[config.mk]
export PLATFORM = asap7
export DESIGN_NAME = rom_access_arbiter
export DESIGN_NICKNAME = d
export VERILOG_FILES = /design/src/rtl/rom_access_arbiter.sv
export SDC_FILE = /design/constraint.sdc
export NUM_CORES = 1
export LEC_CHECK = 0
export ABC_CLOCK_PERIOD_IN_PS = 608
export BUFFER_PORTS_ARGS = -buffer_cell BUFx4_ASAP7_75t_R
export CAP_MARGIN = 20
export CORE_UTILIZATION = 45
export CORNER = TC
export CTS_CLUSTER_SIZE = 16
export DETAILED_ROUTE_END_ITERATION = 7
export PLACE_DENSITY_LB_ADDON = 0.1
export SLEW_MARGIN = 5
export SYNTH_ARGS = -nofsm -noshare
export SYNTH_HDL_FRONTEND = slang
export SYNTH_SLANG_ARGS = --single-unit
[constraint.sdc]
# times in ps, capacitances in fF
create_clock -name i_Clk -period 608 [get_ports i_Clk]
set_input_delay 60.8 -clock i_Clk [delete_from_list [all_inputs] [get_ports i_Clk]]
set_output_delay 60.8 -clock i_Clk [all_outputs]
set_load 2 [all_outputs]
[src/rtl/rom_access_arbiter.sv]
// Single-port instruction ROM arbiter: shares the ROM between the core fetch
// path and a program-loader write channel. Loader writes win, but a burst
// limit guarantees a pending fetch is granted at least every MAX_BURST+1 cycles.
module rom_access_arbiter #(
    parameter int unsigned ADDR_W    = 32,
    parameter int unsigned DATA_W    = 32,
    parameter int unsigned ROM_DEPTH = 4096,
    parameter int unsigned MAX_BURST = 4
) (
    input  logic              i_Clk,
    input  logic              i_reset_n,
    // fetch requester
    input  logic              i_fetch_req,
    input  logic [ADDR_W-1:0] i_fetch_addr,
    output logic              o_fetch_gnt,
    output logic [DATA_W-1:0] o_fetch_data,
    output logic              o_fetch_valid,
    output logic              o_hold_flag,
    // loader write channel
    input  logic              i_ld_valid,
    input  logic [ADDR_W-1:0] i_ld_addr,
    input  logic [DATA_W-1:0] i_ld_data,
    output logic              o_ld_ready,
    output logic              o_ld_err,
    input  logic              i_err_clr,
    output logic [15:0]       o_ld_count,
    // ROM pins
    output logic              o_rom_ce,
    output logic              o_rom_we,
    output logic [ADDR_W-1:0] o_rom_w_addr,
    output logic [DATA_W-1:0] o_rom_w_data,
    output logic [ADDR_W-1:0] o_rom_r_addr,
    input  logic [DATA_W-1:0] i_rom_r_data
);

    localparam logic [1:0] S_IDLE  = 2'd0;
    localparam logic [1:0] S_FETCH = 2'd1;
    localparam logic [1:0] S_LOAD  = 2'd2;

    // One bit wider than the address so the limit itself is representable.
    localparam logic [ADDR_W:0] ADDR_LIMIT = (ADDR_W + 1)'(ROM_DEPTH * 4);
    localparam logic [3:0]      BURST_LIM  = 4'(MAX_BURST);

    logic [1:0]        state_q, state_d;
    logic [3:0]        burst_cnt_q, burst_cnt_d;
    logic [DATA_W-1:0] fetch_data_q, fetch_data_d;
    logic              ld_err_q, ld_err_d;
    logic [15:0]       ld_count_q, ld_count_d;

    logic ld_gnt;
    logic fe_gnt;
    logic ld_legal;

    // Grant decision; gated by reset so nothing reaches the ROM pins while in reset.
    always_comb begin
        ld_gnt   = i_reset_n & i_ld_valid & ((burst_cnt_q < BURST_LIM) | ~i_fetch_req);
        fe_gnt   = i_reset_n & i_fetch_req & ~ld_gnt;
        ld_legal = (i_ld_addr[1:0] == 2'b00) & ({1'b0, i_ld_addr} < ADDR_LIMIT);
    end

    // ROM pin and handshake outputs for the granted requester.
    always_comb begin
        o_fetch_gnt   = fe_gnt;
        o_ld_ready    = ld_gnt;
        o_hold_flag   = i_reset_n & i_fetch_req & ~fe_gnt;
        o_rom_ce      = ld_gnt | fe_gnt;
        o_rom_we      = ld_gnt & ld_legal;
        o_rom_w_addr  = ld_gnt ? i_ld_addr : '0;
        o_rom_w_data  = ld_gnt ? i_ld_data : '0;
        o_rom_r_addr  = fe_gnt ? i_fetch_addr : '0;
        // The state remembers last cycle's grant, so a fetch grant last cycle
        // means the registered word is fresh now.
        o_fetch_valid = (state_q == S_FETCH);
        o_fetch_data  = fetch_data_q;
        o_ld_err      = ld_err_q;
        o_ld_count    = ld_count_q;
    end

    // Next-state: grant record, burst counter, fetch capture, error and count.
    always_comb begin
        state_d      = S_IDLE;
        burst_cnt_d  = '0;
        fetch_data_d = fetch_data_q;
        ld_err_d     = ld_err_q;
        ld_count_d   = ld_count_q;

        if (ld_gnt) begin
            state_d = S_LOAD;
            burst_cnt_d = (burst_cnt_q < BURST_LIM) ? burst_cnt_q + 4'd1 : burst_cnt_q;
        end else if (fe_gnt) begin
            state_d      = S_FETCH;
            fetch_data_d = i_rom_r_data;
        end

        if (ld_gnt && ld_legal) begin
            ld_count_d = ld_count_q + 16'd1;
        end

        // An illegal beat wins over a clear in the same cycle.
        if (ld_gnt && !ld_legal) begin
            ld_err_d = 1'b1;
        end else if (i_err_clr) begin
            ld_err_d = 1'b0;
        end
    end

    // State registers with asynchronous active-low reset.
    always_ff @(posedge i_Clk or negedge i_reset_n) begin
        if (!i_reset_n) begin
            state_q      <= S_IDLE;
            burst_cnt_q  <= '0;
            fetch_data_q <= '0;
            ld_err_q     <= 1'b0;
            ld_count_q   <= '0;
        end else begin
            state_q      <= state_d;
            burst_cnt_q  <= burst_cnt_d;
            fetch_data_q <= fetch_data_d;
            ld_err_q     <= ld_err_d;
            ld_count_q   <= ld_count_d;
        end
    end

endmodule

[asap7_excerpts/config.mk]
# Excerpt of asap7/config.mk
# A value set with ?= is a default, which the design's own settings replace.
export DONT_USE_CELLS          = *x1p*_ASAP7* *xp*_ASAP7*
export DONT_USE_CELLS          += SDF* ICG*
export IO_PLACER_H             ?= M4
export IO_PLACER_V             ?= M5
export MIN_ROUTING_LAYER       ?= M2
export MIN_CLK_ROUTING_LAYER   ?= M4
export MAX_ROUTING_LAYER       ?= M7
[asap7_excerpts/tech.lef]
# Excerpt of asap7/lef/asap7_tech_1x_201209.lef
LAYER M2
  TYPE ROUTING ;
  DIRECTION HORIZONTAL ;
  WIDTH 0.018 ;
  PITCH 0.045 0.036 ;
END M2
LAYER M3
  TYPE ROUTING ;
  DIRECTION VERTICAL ;
  PITCH 0.036 ;
  WIDTH 0.018 ;
END M3
LAYER M4
  TYPE ROUTING ;
  DIRECTION HORIZONTAL ;
  PITCH 0.048 ;
  WIDTH 0.024 ;
END M4
LAYER M5
  TYPE ROUTING ;
  DIRECTION VERTICAL ;
  PITCH 0.048 ;
  WIDTH 0.024 ;
END M5
LAYER M6
  TYPE ROUTING ;
  DIRECTION HORIZONTAL ;
  PITCH 0.064 ;
  WIDTH 0.032 ;
END M6
LAYER M7
  TYPE ROUTING ;
  DIRECTION VERTICAL ;
  PITCH 0.064 ;
  WIDTH 0.032 ;
  TYPE ROUTING ;
  DIRECTION VERTICAL ;
END M7
# Excerpt of asap7/lef/asap7sc7p5t_28_R_1x_220121a.lef
SITE asap7sc7p5t
  CLASS CORE ;
  SIZE 0.054 BY 0.270 ;
END asap7sc7p5t
[asap7_excerpts/setRC.tcl]
# Excerpt of asap7/setRC.tcl
# Resistance in kohm and capacitance in fF, per um of wire. Final timing uses extracted values instead.
set_layer_rc -layer M2 -resistance 4.62311E-02 -capacitance 1.84542E-01
set_layer_rc -layer M3 -resistance 3.63251E-02 -capacitance 1.53955E-01
set_layer_rc -layer M4 -resistance 2.03083E-02 -capacitance 1.89434E-01
set_layer_rc -layer M5 -resistance 1.93005E-02 -capacitance 1.71593E-01
set_layer_rc -layer M6 -resistance 1.18619E-02 -capacitance 1.76146E-01
set_layer_rc -layer M7 -resistance 1.25311E-02 -capacitance 1.47030E-01
set_wire_rc -signal -resistance 3.23151E-02 -capacitance 1.73323E-01
set_wire_rc -clock -resistance 5.13971E-02 -capacitance 1.44549E-01
[asap7_excerpts/cells.lib]
/* An excerpt, not the whole library; the values are those that the flow read. Cells: for some kinds
   of gate, the type with the most total area after synthesis of the first run. Some cells of the
   worst setup path after layout of the first run are included. Delay tables are given for some arcs
   of that path, cut to the rows and columns near its slews and loads. Units and nominal conditions,
   the same in each file, are given once. Everything else is left out. */
/* asap7/lib/NLDM/asap7sc7p5t_AO_RVT_TT_nldm_211120.lib.gz */
library (asap7sc7p5t_AO_RVT_TT_nldm_211120) {
  delay_model : table_lookup;
  capacitive_load_unit (1,ff);
  leakage_power_unit : "1pW";
  time_unit : "1ps";
  voltage_unit : "1V";
  nom_temperature : 25;
  nom_voltage : 0.7;
  operating_conditions (PVT_0P7V_25C) {
    process : 1;
    temperature : 25;
    voltage : 0.7;
  }
  lu_table_template (delay_template_7x7_x1) {
    variable_1 : input_net_transition;
    variable_2 : total_output_net_capacitance;
  }
  cell (AO21x1_ASAP7_75t_R) {
    area : 0.08748;
    leakage_power () {
      value : 121.333;
    }
    pin (Y) {
      direction : output;
      function : "(A1 * A2) + (B)";
      timing () {
        related_pin : "A2";
        timing_sense : positive_unate;
        timing_type : combinational;
        cell_rise (delay_template_7x7_x1) {
          index_1 ("40, 80");
          index_2 ("2.88, 5.76");
          values ( \
            "34.7902, 46.37", \
            "40.339, 51.9906" \
          );
        }
      }
    }
    pin (A1) {
      direction : input;
      capacitance : 0.556025;
    }
    pin (A2) {
      direction : input;
      capacitance : 0.57002;
    }
    pin (B) {
      direction : input;
      capacitance : 0.570737;
    }
  }
}
/* asap7/lib/NLDM/asap7sc7p5t_INVBUF_RVT_TT_nldm_220122.lib.gz */
library (asap7sc7p5t_INVBUF_RVT_TT_nldm_211120) {
  lu_table_template (delay_template_7x7_x1) {
    variable_1 : input_net_transition;
    variable_2 : total_output_net_capacitance;
  }
  cell (BUFx4_ASAP7_75t_R) {
    area : 0.10206;
    pin (Y) {
      direction : output;
      function : "A";
      timing () {
        related_pin : "A";
        timing_sense : positive_unate;
        timing_type : combinational;
        cell_rise (delay_template_7x7_x1) {
          index_1 ("10, 20, 40");
          index_2 ("2.88, 5.76");
          values ( \
            "25.4088, 29.4016", \
            "28.9771, 32.7854", \
            "35.6106, 39.4194" \
          );
        }
      }
    }
    pin (A) {
      direction : input;
      capacitance : 0.538751;
    }
  }
}
/* asap7/lib/NLDM/asap7sc7p5t_SEQ_RVT_TT_nldm_220123.lib */
library (asap7sc7p5t_SEQ_RVT_TT_nldm_220123) {
  lu_table_template (delay_template_7x7) {
    variable_1 : input_net_transition;
    variable_2 : total_output_net_capacitance;
  }
  cell (DFFASRHQNx1_ASAP7_75t_R) {
    area : 0.37908;
    leakage_power () {
      value : 288.555;
    }
    pin (QN) {
      direction : output;
      function : "IQN";
      timing () {
        related_pin : "CLK";
        timing_sense : non_unate;
        timing_type : rising_edge;
        cell_fall (delay_template_7x7) {
          index_1 ("40, 80, 160");
          index_2 ("1.44, 2.88");
          values ( \
            "68.8819, 77.9739", \
            "77.1001, 86.1947", \
            "88.3227, 97.4044" \
          );
        }
      }
    }
    pin (CLK) {
      direction : input;
      capacitance : 0.462899;
    }
    pin (D) {
      direction : input;
      capacitance : 0.561679;
    }
    pin (RESETN) {
      direction : input;
      capacitance : 0.73979;
    }
    pin (SETN) {
      direction : input;
      capacitance : 1.07945;
    }
    ff (IQN,IQNN) {
      clear : "!SETN";
      clocked_on : "CLK";
      next_state : "!D";
      preset : "!RESETN";
    }
  }
}
/* asap7/lib/NLDM/asap7sc7p5t_SIMPLE_RVT_TT_nldm_211120.lib.gz */
library (asap7sc7p5t_SIMPLE_RVT_TT_nldm_211120) {
  lu_table_template (delay_template_7x7_x1) {
    variable_1 : input_net_transition;
    variable_2 : total_output_net_capacitance;
  }
  cell (AND2x2_ASAP7_75t_R) {
    area : 0.08748;
    leakage_power () {
      value : 149.786;
    }
    pin (Y) {
      direction : output;
      function : "(A * B)";
      timing () {
        related_pin : "B";
        timing_sense : positive_unate;
        timing_type : combinational;
        cell_rise (delay_template_7x7_x1) {
          index_1 ("80, 160, 320");
          index_2 ("1.44, 2.88");
          values ( \
            "35.9253, 39.6315", \
            "44.7857, 48.6958", \
            "55.5272, 59.9823" \
          );
        }
      }
    }
    pin (A) {
      direction : input;
      capacitance : 0.483326;
    }
    pin (B) {
      direction : input;
      capacitance : 0.526322;
    }
  }
}
# The excerpt's cells in the synthesized netlist of the first run
[synth_cell_usage]
columns = ["cell_type", "count", "total_area_um2"]
rows = [
  ["DFFASRHQNx1", 55, 20.849],
  ["AND2x2", 104, 9.098],
  ["AO21x1", 33, 2.887],
  ["other types (20)", 158, 12.685],
  ["all cells", 350, 45.519],
]

# Cell delays on the worst setup path of the routed design of the first run
# Loads are pin plus wire capacitance. Wire resistance can move a delay away from a plain table lookup.
[layout_path_start]
path_type = "flip-flop to output port"
launch_clk_at_ps = 59.7
[layout_path_arcs]
columns = ["cell_type", "pins", "edges", "wire_delay_in_ps", "input_slew_ps", "load_fF", "arc_delay_ps", "out_arrival_ps"]
rows = [
  ["DFFASRHQNx1", "CLK -> QN", "rise -> fall", 0.0, 51.7, 2.24, 76.3, 136.0],
  ["NAND2x1", "A -> Y", "fall -> rise", 0.2, 34.2, 3.63, 32.9, 169.0],
  ["AO21x1", "A2 -> Y", "rise -> rise", 0.2, 42.3, 5.58, 45.7, 214.9],
  ["AND3x1", "C -> Y", "rise -> rise", 0.5, 54.9, 12.00, 75.3, 290.8],
  ["BUFx6f", "A -> Y", "rise -> rise", 4.2, 117.2, 40.08, 55.9, 350.8],
  ["AND2x2", "B -> Y", "rise -> rise", 16.8, 86.9, 0.61, 34.5, 402.2],
  ["BUFx4", "A -> Y", "rise -> rise", 0.0, 10.7, 2.48, 25.0, 427.3],
]
[layout_path_end]
arrival_time_ps = 427.7
required_time_ps = 547.2
setup_slack_ps = 119.5

==> qor.csv, run 1 <==
stage;metric;value;unit
sta;rsz0062_at_grt;no;
synthesis;synth.ff_latch_count;55;
routing;num_vias;4314;
power_and_ir_drop;leakagePower;0.0773;uW
layout;drive_gt1_share;61.0;%
global_route;grt_max_degree;72;
critical_path;cp_slowest_stage_delay;76;ps
sta;maxSlewHeadroom;29.5;%
critical_path;arrival;428;ps
clock_tree;htree_levels;2;
floorplanning;die-area;145;um2
routing;drt-wirelength-per-cell;1.97;um
clock_tree;cts_tree;done;
floorplanning;start_util;46.9;%
synthesis;synth_top_area_cell;DFFASRHQNx1;
place;port_buffers;283;
run_status;outcome;complete, no violations;
synthesis;synth.yosys.warnings;1;
sta;drv_slew;0;
critical_path;r2r_slack;194;ps
critical_path;worst_setup_path_start_kind;register;
critical_path;cp_slowest_cell;DFFASRHQNx1;
power_and_ir_drop;clkPwrFrac;20.9;%
floorplanning;core;97.1;um2
place;globalplace.congestion;0.611;
clock_tree;cts-root-buf;BUFx2;
synthesis;synth_comb_area_leader;simple AND/OR/NAND/NOR gates;
sta;finalSetupViolCount;0;
power_and_ir_drop;power_switching;85.2;uW
critical_path;crit_path_max_fanout;52;
routing;post-route-drc-count;0;
floorplanning;num_rows;36;
global_route;grt_util_all_layers;12.3;%
clock_tree;numCtsBuffers;5;
sta;setup_tns;0;ps
global_route;use_m2;22.5;%
critical_path;crit_chain;NAND2x1, AO21x1, AND3x1, BUFx6f, AND2x2, BUFx4;
clock_tree;cts_resized;0;
critical_path;crit_type;reg2out;
floorplanning;die_h;12.1;um
synthesis;seq_area_frac_synth;45.8;%
place;post-dp-hpwl;1290;um
synthesis;postSynthCellCount;350;
routing;wl;1480;um
clock_tree;clock_latency;61;ps
power_and_ir_drop;switching_share;32.8;%
floorplanning;ioPinCount;284;
routing;drt-vias-per-instance;5.74;
clock_tree;cts_setup_buffers;0;
global_route;grt_overflow;0;
sta;fin_skew;7.30;ps
global_route;grt_pass1_wl;2290;um
run;cap_viol_max_count;0;
sta;tightestPinTransition;226;ps
synthesis;synth_simple_gate_area_share;32.4;%
critical_path;reg2reg_depth;6;
critical_path;crit_required;547;ps
critical_path;cp_num_buf_inv;2;
synthesis;synthDominantCellAreaShare;45.8;%
global_route;grt_pass1_vias;4408;
layout;area_delta_synth_final;73.1;%
layout;fillers;499;
sta;period_share;80.3;%
routing;drt_iter0_drc;133;
sta;fmax;2.05;GHz
sta;period_needed;488;ps
sta;postLayoutSetupSlackWorst;120;ps
synthesis;synth.distinct_cells;23;
routing;ant_nets;0;
synthesis;synth-xor-area-share;4.74;%
global_route;m4_usage;9.31;%
routing;first_pass_iters;4;
critical_path;cp_top_family;simple AND/OR/NAND/NOR gates;
power_and_ir_drop;intPower;174;uW
global_route;top_usage_layer;M2;
power_and_ir_drop;power_density;3300;nW/um2
power_and_ir_drop;combPwrFrac;40.9;%
layout;final_nets;811;
clock_tree;clock_sinks;55;
min_path;hold_depth;2;
synthesis;synthTopCellsByArea;DFFASRHQNx1 (46%), AND2x2 (20%), AO21x1 (6.3%), NOR2x1 (6.1%), INVx1 (5.3%);
global_route;m3_usage;22.2;%
synthesis;syn_area;45.5;um2
synthesis;yosys.area_share.adder;0;%
clock_tree;clk_pin_slew_worst_paths;54;ps
synthesis;synth_compound_area_share;8.55;%
floorplanning;die_w;12.1;um
min_path;worstHoldPathType;in2reg;
place;place_ws;201;ps
synthesis;syn_avg_cell_area;0.130;um2
sta;final_hold_viol_count;0;
critical_path;endpoint_kind;primary output;
sta;fin_hold_ws;17.3;ps
layout;diodes;0;
clock_tree;clockBufferDepth;2;
power_and_ir_drop;ir_drop;1.98;mV
critical_path;path_depth;6;
power_and_ir_drop;p_seq_share;38.2;%
clock_tree;ctsHoldBuffers;0;
-- power by group through the flow --
| stage | combinational, uW | clock (uW) | sequential, uW |
|---|---|---|---|
| floorplan | 47.0 | 0 | 101 |
| global placement | 106 | 0 | 102 |
| detailed placement | 107 | 0 | 102 |
| CTS | 107 | 54.5 | 99.3 |
| global route | 111 | 57.2 | 100 |
| finish | 106 | 54.2 | 99.3 |
-- synth_stat cells, drive strengths merged --
cell type / number
INV: 55
OAI21: 5
TIEHI: 1
DFFASRHQN: 55
OA21: 3
OR2: 2
OR4: 10
NOR2: 32
XOR2: 1
AOI21: 1
XNOR2: 12
NAND2: 3
OR3: 8
AND3: 2
AO21: 33
OR5: 4
AND2: 104
BUF: 19
-- cell type report --
cell class,instances,area (um2),area share (%)
well taps,72,2.10,2.66
inverters,55,2.42,3.07
multi-input cells,220,20.8,26.4
flip-flops and latches,55,20.8,26.5
repair buffers,286,29.2,37.1
clock buffers,6,0.569,0.722
tie cells,55,2.41,3.05
clock inverters,2,0.437,0.555
-- routing by layer --
metal	up-vias	share of wire [%]	wire length (um)
M7	-	0	0
M6	0	0.34	5
M5	4	12	179
M4	161	18	261
M3	430	41	609
M2	2067	29	425
M1	1652	-	-
-- kinds of logic after synthesis --
family	count (synthesis)
simple gates	165
buf+inv	74
flops	55
compound gates	42
xor+xnor	13
other cells	1
-- metrics by stage --
step	util (%)	area (um2)	total power, uW	cells
2_1_floorplan	-	47.9	148	404
3_3_place_gp	80.1	77.8	208	743
3_5_place_dp	80.1	77.8	209	743
4_1_cts	81.1	78.8	261	751
5_1_grt	81.1	78.8	268	751
6_report	81.1	78.8	260	751
-- worst paths after layout --
kind	from	endpoint
max in group asynchronous	i_reset_n	o_fetch_data[25]
min in group asynchronous	i_reset_n	o_ld_count[7]
max reg2reg	burst_cnt_q[2]	o_fetch_data[12]
min reg2reg	burst_cnt_q[2]	burst_cnt_q[2]
max	burst_cnt_q[2]	o_rom_r_addr[11]
min	i_rom_r_data[6]	o_fetch_data[6]
-- state kept, by name, indices dropped and copies added (netlist names) --
| signal | count |
|---|---|
| o_fetch_data | 32 |
| o_ld_count | 16 |
| burst_cnt_q | 4 |
| state_q | 2 |
| o_ld_err | 1 |
-- layout by cell type, fill, tap and decap left out, types with 3 or more instances in the layout --
cell	synthesis	final
INVx1	55	54
OR3x1	8	8
OR5x1	3	3
BUFx4	0	283
AND2x2	104	104
NOR2x1	32	32
NAND2x1	3	3
OA21x2	3	3
XNOR2x1	5	5
XNOR2x2	7	7
DFFASRHQNx1	55	55
AO21x1	33	33
OR4x1	9	9
OAI21x1	5	5
TIEHIx1	1	55
BUFx2	17	5
(Power assumes the default switching activity.)
==> inputs of run 2 (changes only) <==
ABC_AREA = 1   (was unset)
ABC_CLOCK_PERIOD_IN_PS = 450   (was 608)
CORE_UTILIZATION = 43   (was 45)
clock period = 450 ps   (was 608 ps; I/O delays follow)
==> run 2 against run 1 <==
Effect of this change:
- clock skew fell by 3.3 ps
- sequential power rose by 24%
- combinational power rose by 42%
- via count rose by 6.9%
- non-clock buffer count rose by 3
- highest routed layer is now M5
==> qor.csv, run 2 <==
stage;metric;value;unit;change
run_status;outcome;complete, no violations;;unchanged
synthesis;synth_common_cells;AND2x2 (132), DFFASRHQNx1 (55), INVx1 (55);;was AND2x2 (104), DFFASRHQNx1 (55), INVx1 (55)
sta;period_share;91.9;%;
critical_path;crit_path_max_fanout;50;;was 52
floorplanning;die_w;12.8;um;was 12.1 um
routing;post-route-drc-count;0;;unchanged
floorplanning;start_util;44.5;%;was 46.9%
clock_tree;cts_tree;done;;unchanged
global_route;use_m2;22.9;%;was 22.5%
floorplanning;num_rows;39;;was 36
clock_tree;numCtsBuffers;5;;unchanged
place;port_buffers;283;;unchanged
sta;finalSetupViolCount;0;;unchanged
synthesis;seq_area_frac_synth;41.2;%;was 45.8%
layout;regArea;20.8;um2;unchanged
floorplanning;die_h;12.8;um;was 12.1 um
sta;rsz0062_at_grt;no;;unchanged
critical_path;worst_setup_path_start_kind;register;;unchanged
synthesis;synth.yosys.warnings;1;;unchanged
routing;num_vias;4613;;was 4314
layout;drive_gt1_share;62.9;%;was 61.0%
min_path;min_from;i_rom_r_data[21];;was i_rom_r_data[6]
routing;ant_nets;0;;unchanged
place;post-dp-hpwl;1300;um;was 1290 um
layout;final_cell_mix;BUFx4 (288), AND2x2 (132), INVx1 (55), DFFASRHQNx1 (55), TIEHIx1 (55);;was BUFx4 (283), AND2x2 (104), DFFASRHQNx1 (55), TIEHIx1 (55), INVx1 (54)
clock_tree;clock_latency;59;ps;was 61 ps
global_route;grt_pass1_vias;4477;;was 4408
critical_path;cp_slowest_cell;DFFASRHQNx1;;unchanged
sta;fin_skew;4.02;ps;was 7.30 ps
critical_path;crit_type;reg2out;;unchanged
global_route;grt_overflow;0;;unchanged
sta;final_hold_viol_count;0;;unchanged
critical_path;cp_top_family;simple AND/OR/NAND/NOR gates;;unchanged
floorplanning;ioPinCount;284;;unchanged
layout;largest_reg_flops;32;;unchanged
routing;m4_length;245;um;was 261 um
global_route;grt_max_degree;75;;was 72
sta;setup_tns;0;ps;unchanged
place;place_ws;110;ps;was 201 ps
critical_path;arrival;369;ps;was 428 ps
synthesis;syn_avg_cell_area;0.129;um2;was 0.130 um2
run;cap_viol_max_count;0;;unchanged
power_and_ir_drop;ir_drop;2.51;mV;was 1.98 mV
clock_tree;htree_levels;2;;unchanged
synthesis;ys.flop_type;DFFASRHQNx1;;unchanged
routing;drt-vias-per-instance;5.76;;was 5.74
layout;area_delta_synth_final;65.0;%;was 73.1%
sta;fmax;2.42;GHz;
clock_tree;cts-root-buf;BUFx4;;was BUFx2
sta;tightestPinTransition;200;ps;was 226 ps
clock_tree;cts_setup_buffers;0;;unchanged
clock_tree;clk_pin_slew_worst_paths;30;ps;was 54 ps
routing;drt-m2-wl;498;um;was 425 um
synthesis;synth.distinct_cells;29;;was 23
place;globalplace.congestion;0.583;;was 0.611
floorplanning;core;114;um2;was 97.1 um2
global_route;m3_usage;18.1;%;was 22.2%
sta;postLayoutSetupSlackWorst;36.4;ps;was 120 ps
synthesis;async_flop_share;100;%;unchanged
sta;maxSlewHeadroom;37.4;%;was 29.5%
critical_path;crit_start;burst_cnt_q[2];;unchanged
synthesis;synth.most_common_cell;AND2x2;;unchanged
sta;drv_slew;0;;unchanged
routing;drt_iter0_drc;121;;was 133
synthesis;synth_top_area_cell;DFFASRHQNx1;;unchanged
floorplanning;die-area;165;um2;was 145 um2
clock_tree;clockBufferDepth;2;;unchanged
clock_tree;cts_resized;0;;unchanged
layout;fillers;625;;was 499
global_route;grt_util_all_layers;10.9;%;was 12.3%
routing;drt-wirelength-per-cell;1.89;um;was 1.97 um
routing;first_pass_iters;3;;was 4
layout;diodes;0;;unchanged
critical_path;cp_slowest_stage_delay;79;ps;was 76 ps
critical_path;r2r_start;burst_cnt_q[2];;unchanged
global_route;grt_pass1_wl;2300;um;was 2290 um
synthesis;synth.ff_latch_count;55;;unchanged
synthesis;postSynthCellCount;393;;was 350
power_and_ir_drop;power_density;4190;nW/um2;was 3300 nW/um2
critical_path;endpoint_kind;primary output;;unchanged
routing;wl_m3;616;um;was 609 um
clock_tree;clock_sinks;55;;unchanged
synthesis;syn_area;50.6;um2;was 45.5 um2
sta;period_needed;414;ps;
synthesis;synthDominantCellAreaShare;41.2;%;was 45.8%
routing;wl;1510;um;was 1480 um
power_and_ir_drop;leakagePower;0.0819;uW;was 0.0773 uW
global_route;m4_usage;7.35;%;was 9.31%
critical_path;crit_required;405;ps;was 547 ps
critical_path;cp_num_buf_inv;2;;unchanged
layout;final_common_cell;BUFx4;;unchanged
synthesis;synthTopCellsByArea;DFFASRHQNx1 (41%), AND2x2 (23%), AO21x1 (6.6%), NOR2x1 (5.0%), INVx1 (4.8%);;was DFFASRHQNx1 (46%), AND2x2 (20%), AO21x1 (6.3%), NOR2x1 (6.1%), INVx1 (5.3%)
layout;final_nets;856;;was 811
global_route;top_usage_layer;M2;;unchanged
critical_path;crit_chain;NAND2x2, AOI21x1, OR3x2, INVx2, AND2x2, BUFx4;;was NAND2x1, AO21x1, AND3x1, BUFx6f, AND2x2, BUFx4
layout;multiInputGateArea;25.1;um2;was 20.8 um2
min_path;worstHoldPathType;in2reg;;unchanged
## run 2: cell count changes after synthesis, sizes merged, moves of 7 or more
cell / change
NAND2: +13
AO21: +7
XOR2: +13
XNOR2: -11
AND2: +28
NAND3: +7
OR4: -10
## run 2: area by class of cell
type	count	area share, %
Timing Repair Buffer	289	35.3
Tie cell	55	2.88
Multi-Input combinational cell	259	30.0
Sequential cell	55	25.0
Clock buffer	6	0.856
Inverter	58	3.09
Clock inverter	1	0.122
Tap cell	78	2.73
## run 2: logic make-up (layout without fill, tap and decap cells)
group | Yosys count | after routing | share of synthesized area (%)
AOI/OAI and AO/OA | 49 | 49 | 9.11
xor gates and xnor gates | 15 | 15 | 4.76
buffers and inverters | 78 | 354 | 9.14
other | 1 | 55 | 0.0865
and+or+nand+nor | 195 | 195 | 35.7
DFF | 55 | 55 | 41.2
## run 2: layer usage
| metal | share of wire, % | vias to the layer above |
|---|---|---|
| M1 | - | 1771 |
| M2 | 33 | 2291 |
| M3 | 41 | 396 |
| M4 | 16 | 155 |
| M5 | 10 | 0 |
| M6 | 0 | 0 |
| M7 | 0 | - |
## run 2: where the power goes
part / leakage, uW / switching [uW] / internal (uW)
logic: 0.0720 / 58.1 / 92.5
registers: 0.00880 / 4.17 / 119
clock network: 0.00103 / 45.1 / 31.1
## run 2: repair_timing
action / in CTS / in global routing
endpoints found under the setup margin: 0 / 0
hold buffers: 1 / 0
hold endpoints to repair: 1 / 0
## run 2: final timing paths
path                                         end  slack (ps)  depth (start not counted)
worst min register to register          o_ld_err          58                          1
worst max register to register     o_ld_count[7]         111                          7
worst min-delay path            o_fetch_data[21]           8                          2
max in group asynchronous          o_ld_count[8]         369                          2
min in group asynchronous        o_fetch_data[0]          23                          2
worst max-delay path             o_rom_r_addr[4]          36                          6
## run 2: per-stage QoR
step                total power, uW  instances  utilization (%)  hold slack, ps  cell area [um2]
global placement                277        793             72.6            58.0             82.6
floorplan                       198        447                -            23.8             53.0
global route                    362        801             73.4            4.62             83.5
detailed placement              278        793             72.6            58.0             82.6
CTS                             353        801             73.4            7.72             83.5
finish                          350        801             73.4            8.41             83.5
## run 2: worst register-to-register path, stage by stage (launching register included)
cell and delay [ps]:
DFFASRHQNx1 79, NAND2x2 26, AOI21x1 16, BUFx6f 42, NAND3x2 84, BUFx3 49, NOR2x1 18, AO21x1 23
==> inputs of run 3 (changes only) <==
ABC_CLOCK_PERIOD_IN_PS = 346   (was 450)
CORE_UTILIZATION = 39   (was 43)
clock period = 346 ps   (was 450 ps; I/O delays follow)
==> run 3 against run 2 <==
Effect of this change:
- the run now ends with setup timing unresolved
- critical path depth unchanged
- non-clock buffer count up 38
- highest routed layer unchanged
- count of clock-buffer cells in the layout stayed put
- die area is 8.6% higher
- critical path type unchanged
==> qor.csv, run 3 (same netlist as run 2, synthesis figures left out) <==
stage;metric;value;unit;change
floorplanning;die_h;13.4;um;was 12.8 um
floorplanning;core;126;um2;was 114 um2
sta;rsz0062_at_grt;no;;unchanged
floorplanning;start_util;40.3;%;was 44.5%
sta;postLayoutSetupSlackWorst;-2.91;ps;was 36.4 ps
power_and_ir_drop;intPower;313;uW;was 243 uW
floorplanning;num_rows;41;;was 39
clock_tree;cts-root-buf;BUFx4;;unchanged
sta;maxSlewHeadroom;68.8;%;was 37.4%
sta;fin_hold_ws;2.58;ps;was 8.41 ps
critical_path;worst_setup_path_start_kind;register;;unchanged
routing;post-route-drc-count;0;;unchanged
clock_tree;clk_pin_slew_worst_paths;28;ps;was 30 ps
min_path;worstHoldPathType;in2reg;;unchanged
critical_path;crit_chain;NAND2x2, AOI21x1, BUFx12, NAND3x2, INVx1, BUFx4;;was NAND2x2, AOI21x1, OR3x2, INVx2, AND2x2, BUFx4
sta;finalSetupViolCount;1;;was 0
routing;drt-vias-per-instance;5.55;;was 5.76
run_status;outcome;complete, but fails checks;;was complete, no violations
clock_tree;numCtsBuffers;5;;unchanged
layout;final_cell_mix;BUFx4 (288), AND2x2 (132), INVx1 (55), DFFASRHQNx1 (55), TIEHIx1 (55);;unchanged
critical_path;cp_slowest_cell;DFFASRHQNx1;;unchanged
global_route;grt_max_degree;75;;unchanged
global_route;grt_util_all_layers;10.8;%;was 10.9%
place;port_buffers;283;;unchanged
clock_tree;clock_latency;60;ps;was 59 ps
routing;dr.max_layer_used;M5;;unchanged
critical_path;cp_top_family;buffers and inverters;;was simple AND/OR/NAND/NOR gates
power_and_ir_drop;ir_drop;2.63;mV;was 2.51 mV
global_route;grt_pass1_wl;2460;um;was 2300 um
place;globalplace.congestion;0.626;;was 0.583
layout;final_nets;894;;was 856
power_and_ir_drop;combPwrFrac;44.7;%;was 43.0%
clock_tree;htree_levels;2;;unchanged
routing;ant_nets;0;;unchanged
layout;largest_reg_flops;32;;unchanged
layout;fillers;694;;was 625
sta;period_needed;349;ps;
layout;drive_gt1_share;64.8;%;was 62.9%
layout;area_delta_synth_final;71.4;%;was 65.0%
layout;final_common_cell;BUFx4;;unchanged
global_route;grt_overflow;0;;unchanged
layout;multiInputGateArea;25.1;um2;unchanged
critical_path;crit_path_max_fanout;74;;was 50
layout;stdcell_count;844;;was 801
sta;fin_skew;5.11;ps;was 4.02 ps
clock_tree;clockBufferDepth;2;;unchanged
routing;wl_m3;689;um;was 616 um
critical_path;crit_required;311;ps;was 405 ps
place;postPlaceCellArea;83.0;um2;was 82.6 um2
sta;tightestPinTransition;99.9;ps;was 200 ps
floorplanning;die-area;179;um2;was 165 um2
routing;drt-m2-wl;463;um;was 498 um
critical_path;cp_num_buf_inv;3;;was 2
sta;final_hold_viol_count;0;;unchanged
routing;drt_iter0_drc;65;;was 121
sta;drv_slew;0;;unchanged
critical_path;arrival;314;ps;was 369 ps
place;post-dp-hpwl;1370;um;was 1300 um
routing;wl;1600;um;was 1510 um
run;cap_viol_max_count;0;;unchanged
sta;fmax;2.87;GHz;
power_and_ir_drop;leakagePower;0.0851;uW;was 0.0819 uW
critical_path;crit_type;reg2out;;unchanged
routing;first_pass_iters;5;;was 3
clock_tree;clock_sinks;55;;unchanged
routing;num_vias;4682;;was 4613
routing;drt-wirelength-per-cell;1.89;um;about the same
power_and_ir_drop;p_seq_share;35.0;%;was 35.2%
floorplanning;ioPinCount;284;;unchanged
layout;diodes;0;;unchanged
layout;regArea;20.8;um2;unchanged
place;placedCellCount;800;;was 793
power_and_ir_drop;switching_share;31.5;%;was 30.7%
floorplanning;die_w;13.4;um;was 12.8 um
power_and_ir_drop;power_density;5270;nW/um2;was 4190 nW/um2
global_route;grt_pass1_vias;4829;;was 4477
power_and_ir_drop;power_switching;144;uW;was 107 uW
place;place_ws;40.9;ps;was 110 ps
power_and_ir_drop;clkPwrFrac;20.2;%;was 21.8%
critical_path;cp_slowest_stage_delay;73;ps;was 79 ps
clock_tree;cts_tree;done;;unchanged
sta;period_share;101;%;
routing;m4_length;287;um;was 245 um
run_status;violations;setup timing;;
critical_path;r2r_slack;28;ps;was 111 ps
critical_path;endpoint_kind;primary output;;unchanged
layout;stdcell_area;86.7;um2;was 83.5 um2
run 3: changes by cell type in the layout (fill, tap and decap cells not counted), sizes merged:
cell	previous run	this run
BUF	295	333
CKINVDC	0	1
run 3: layout make-up:
class | instances | area share [%]
Timing Repair Buffer | 327 | 37.3
Multi-Input combinational cell | 259 | 28.9
Sequential cell | 55 | 24.0
Inverter | 58 | 3.03
Tie cell | 55 | 2.77
Tap cell | 82 | 2.76
Clock buffer | 6 | 0.673
Clock inverter | 2 | 0.454
run 3: power groups by stage:
stage / sequential, uW / clock, uW / combinational (uW)
6_report: 160 / 92.4 / 204
5_1_grt: 161 / 100 / 214
4_1_cts: 160 / 95.5 / 206
3_5_place_dp: 165 / 0 / 198
2_1_floorplan: 164 / 0 / 93.9
3_3_place_gp: 164 / 0 / 197
run 3: path summary, 6_finish.rpt:
path                           startpoint  depth (start not counted)              end
hold reg to reg                  o_ld_err                          1         o_ld_err
setup / recovery           burst_cnt_q[2]                          6         o_rom_we
hold / removal                  i_err_clr                          3         o_ld_err
setup reg to reg           burst_cnt_q[2]                          7    o_ld_count[0]
min in group asynchronous       i_reset_n                          3  o_fetch_data[2]
max in group asynchronous       i_reset_n                          3   o_ld_count[10]
run 3: worst reg2reg max path, stage by stage (launching register included):
cell and delay, ps:
DFFASRHQNx1 73, NAND2x2 24, AOI21x1 16, BUFx12 37
NAND3x2 56, BUFx3 34, BUFx3 36, XOR2x2 28
run 3: per-layer routing:
layer  up-vias  GRT usage, %
M7           -             0
M6           0             0
M5           0          6.26
M4         175          9.34
M3         414          19.5
M2        2245          19.1
M1        1848             -
run 3: stage by stage:
| stage | total power [uW] | TNS (ps) | utilization (%) |
|---|---|---|---|
| 2_1_floorplan | 258 | 0 | - |
| 3_3_place_gp | 361 | 0 | 66.1 |
| 3_5_place_dp | 363 | 0 | 66.1 |
| 4_1_cts | 461 | 0 | 69.0 |
| 5_1_grt | 475 | 0 | 69.1 |
| 6_report | 457 | -2.91 | 69.1 |
run 3: timing repair:
item | in CTS | in global routing
endpoints found under the setup margin | 34 | 30
setup buffers | 2 | 0
resized for setup | 2 | 2
pin swaps | 1 | 0
endpoints found under the hold margin | 33 | 2
hold buffers | 33 | 1
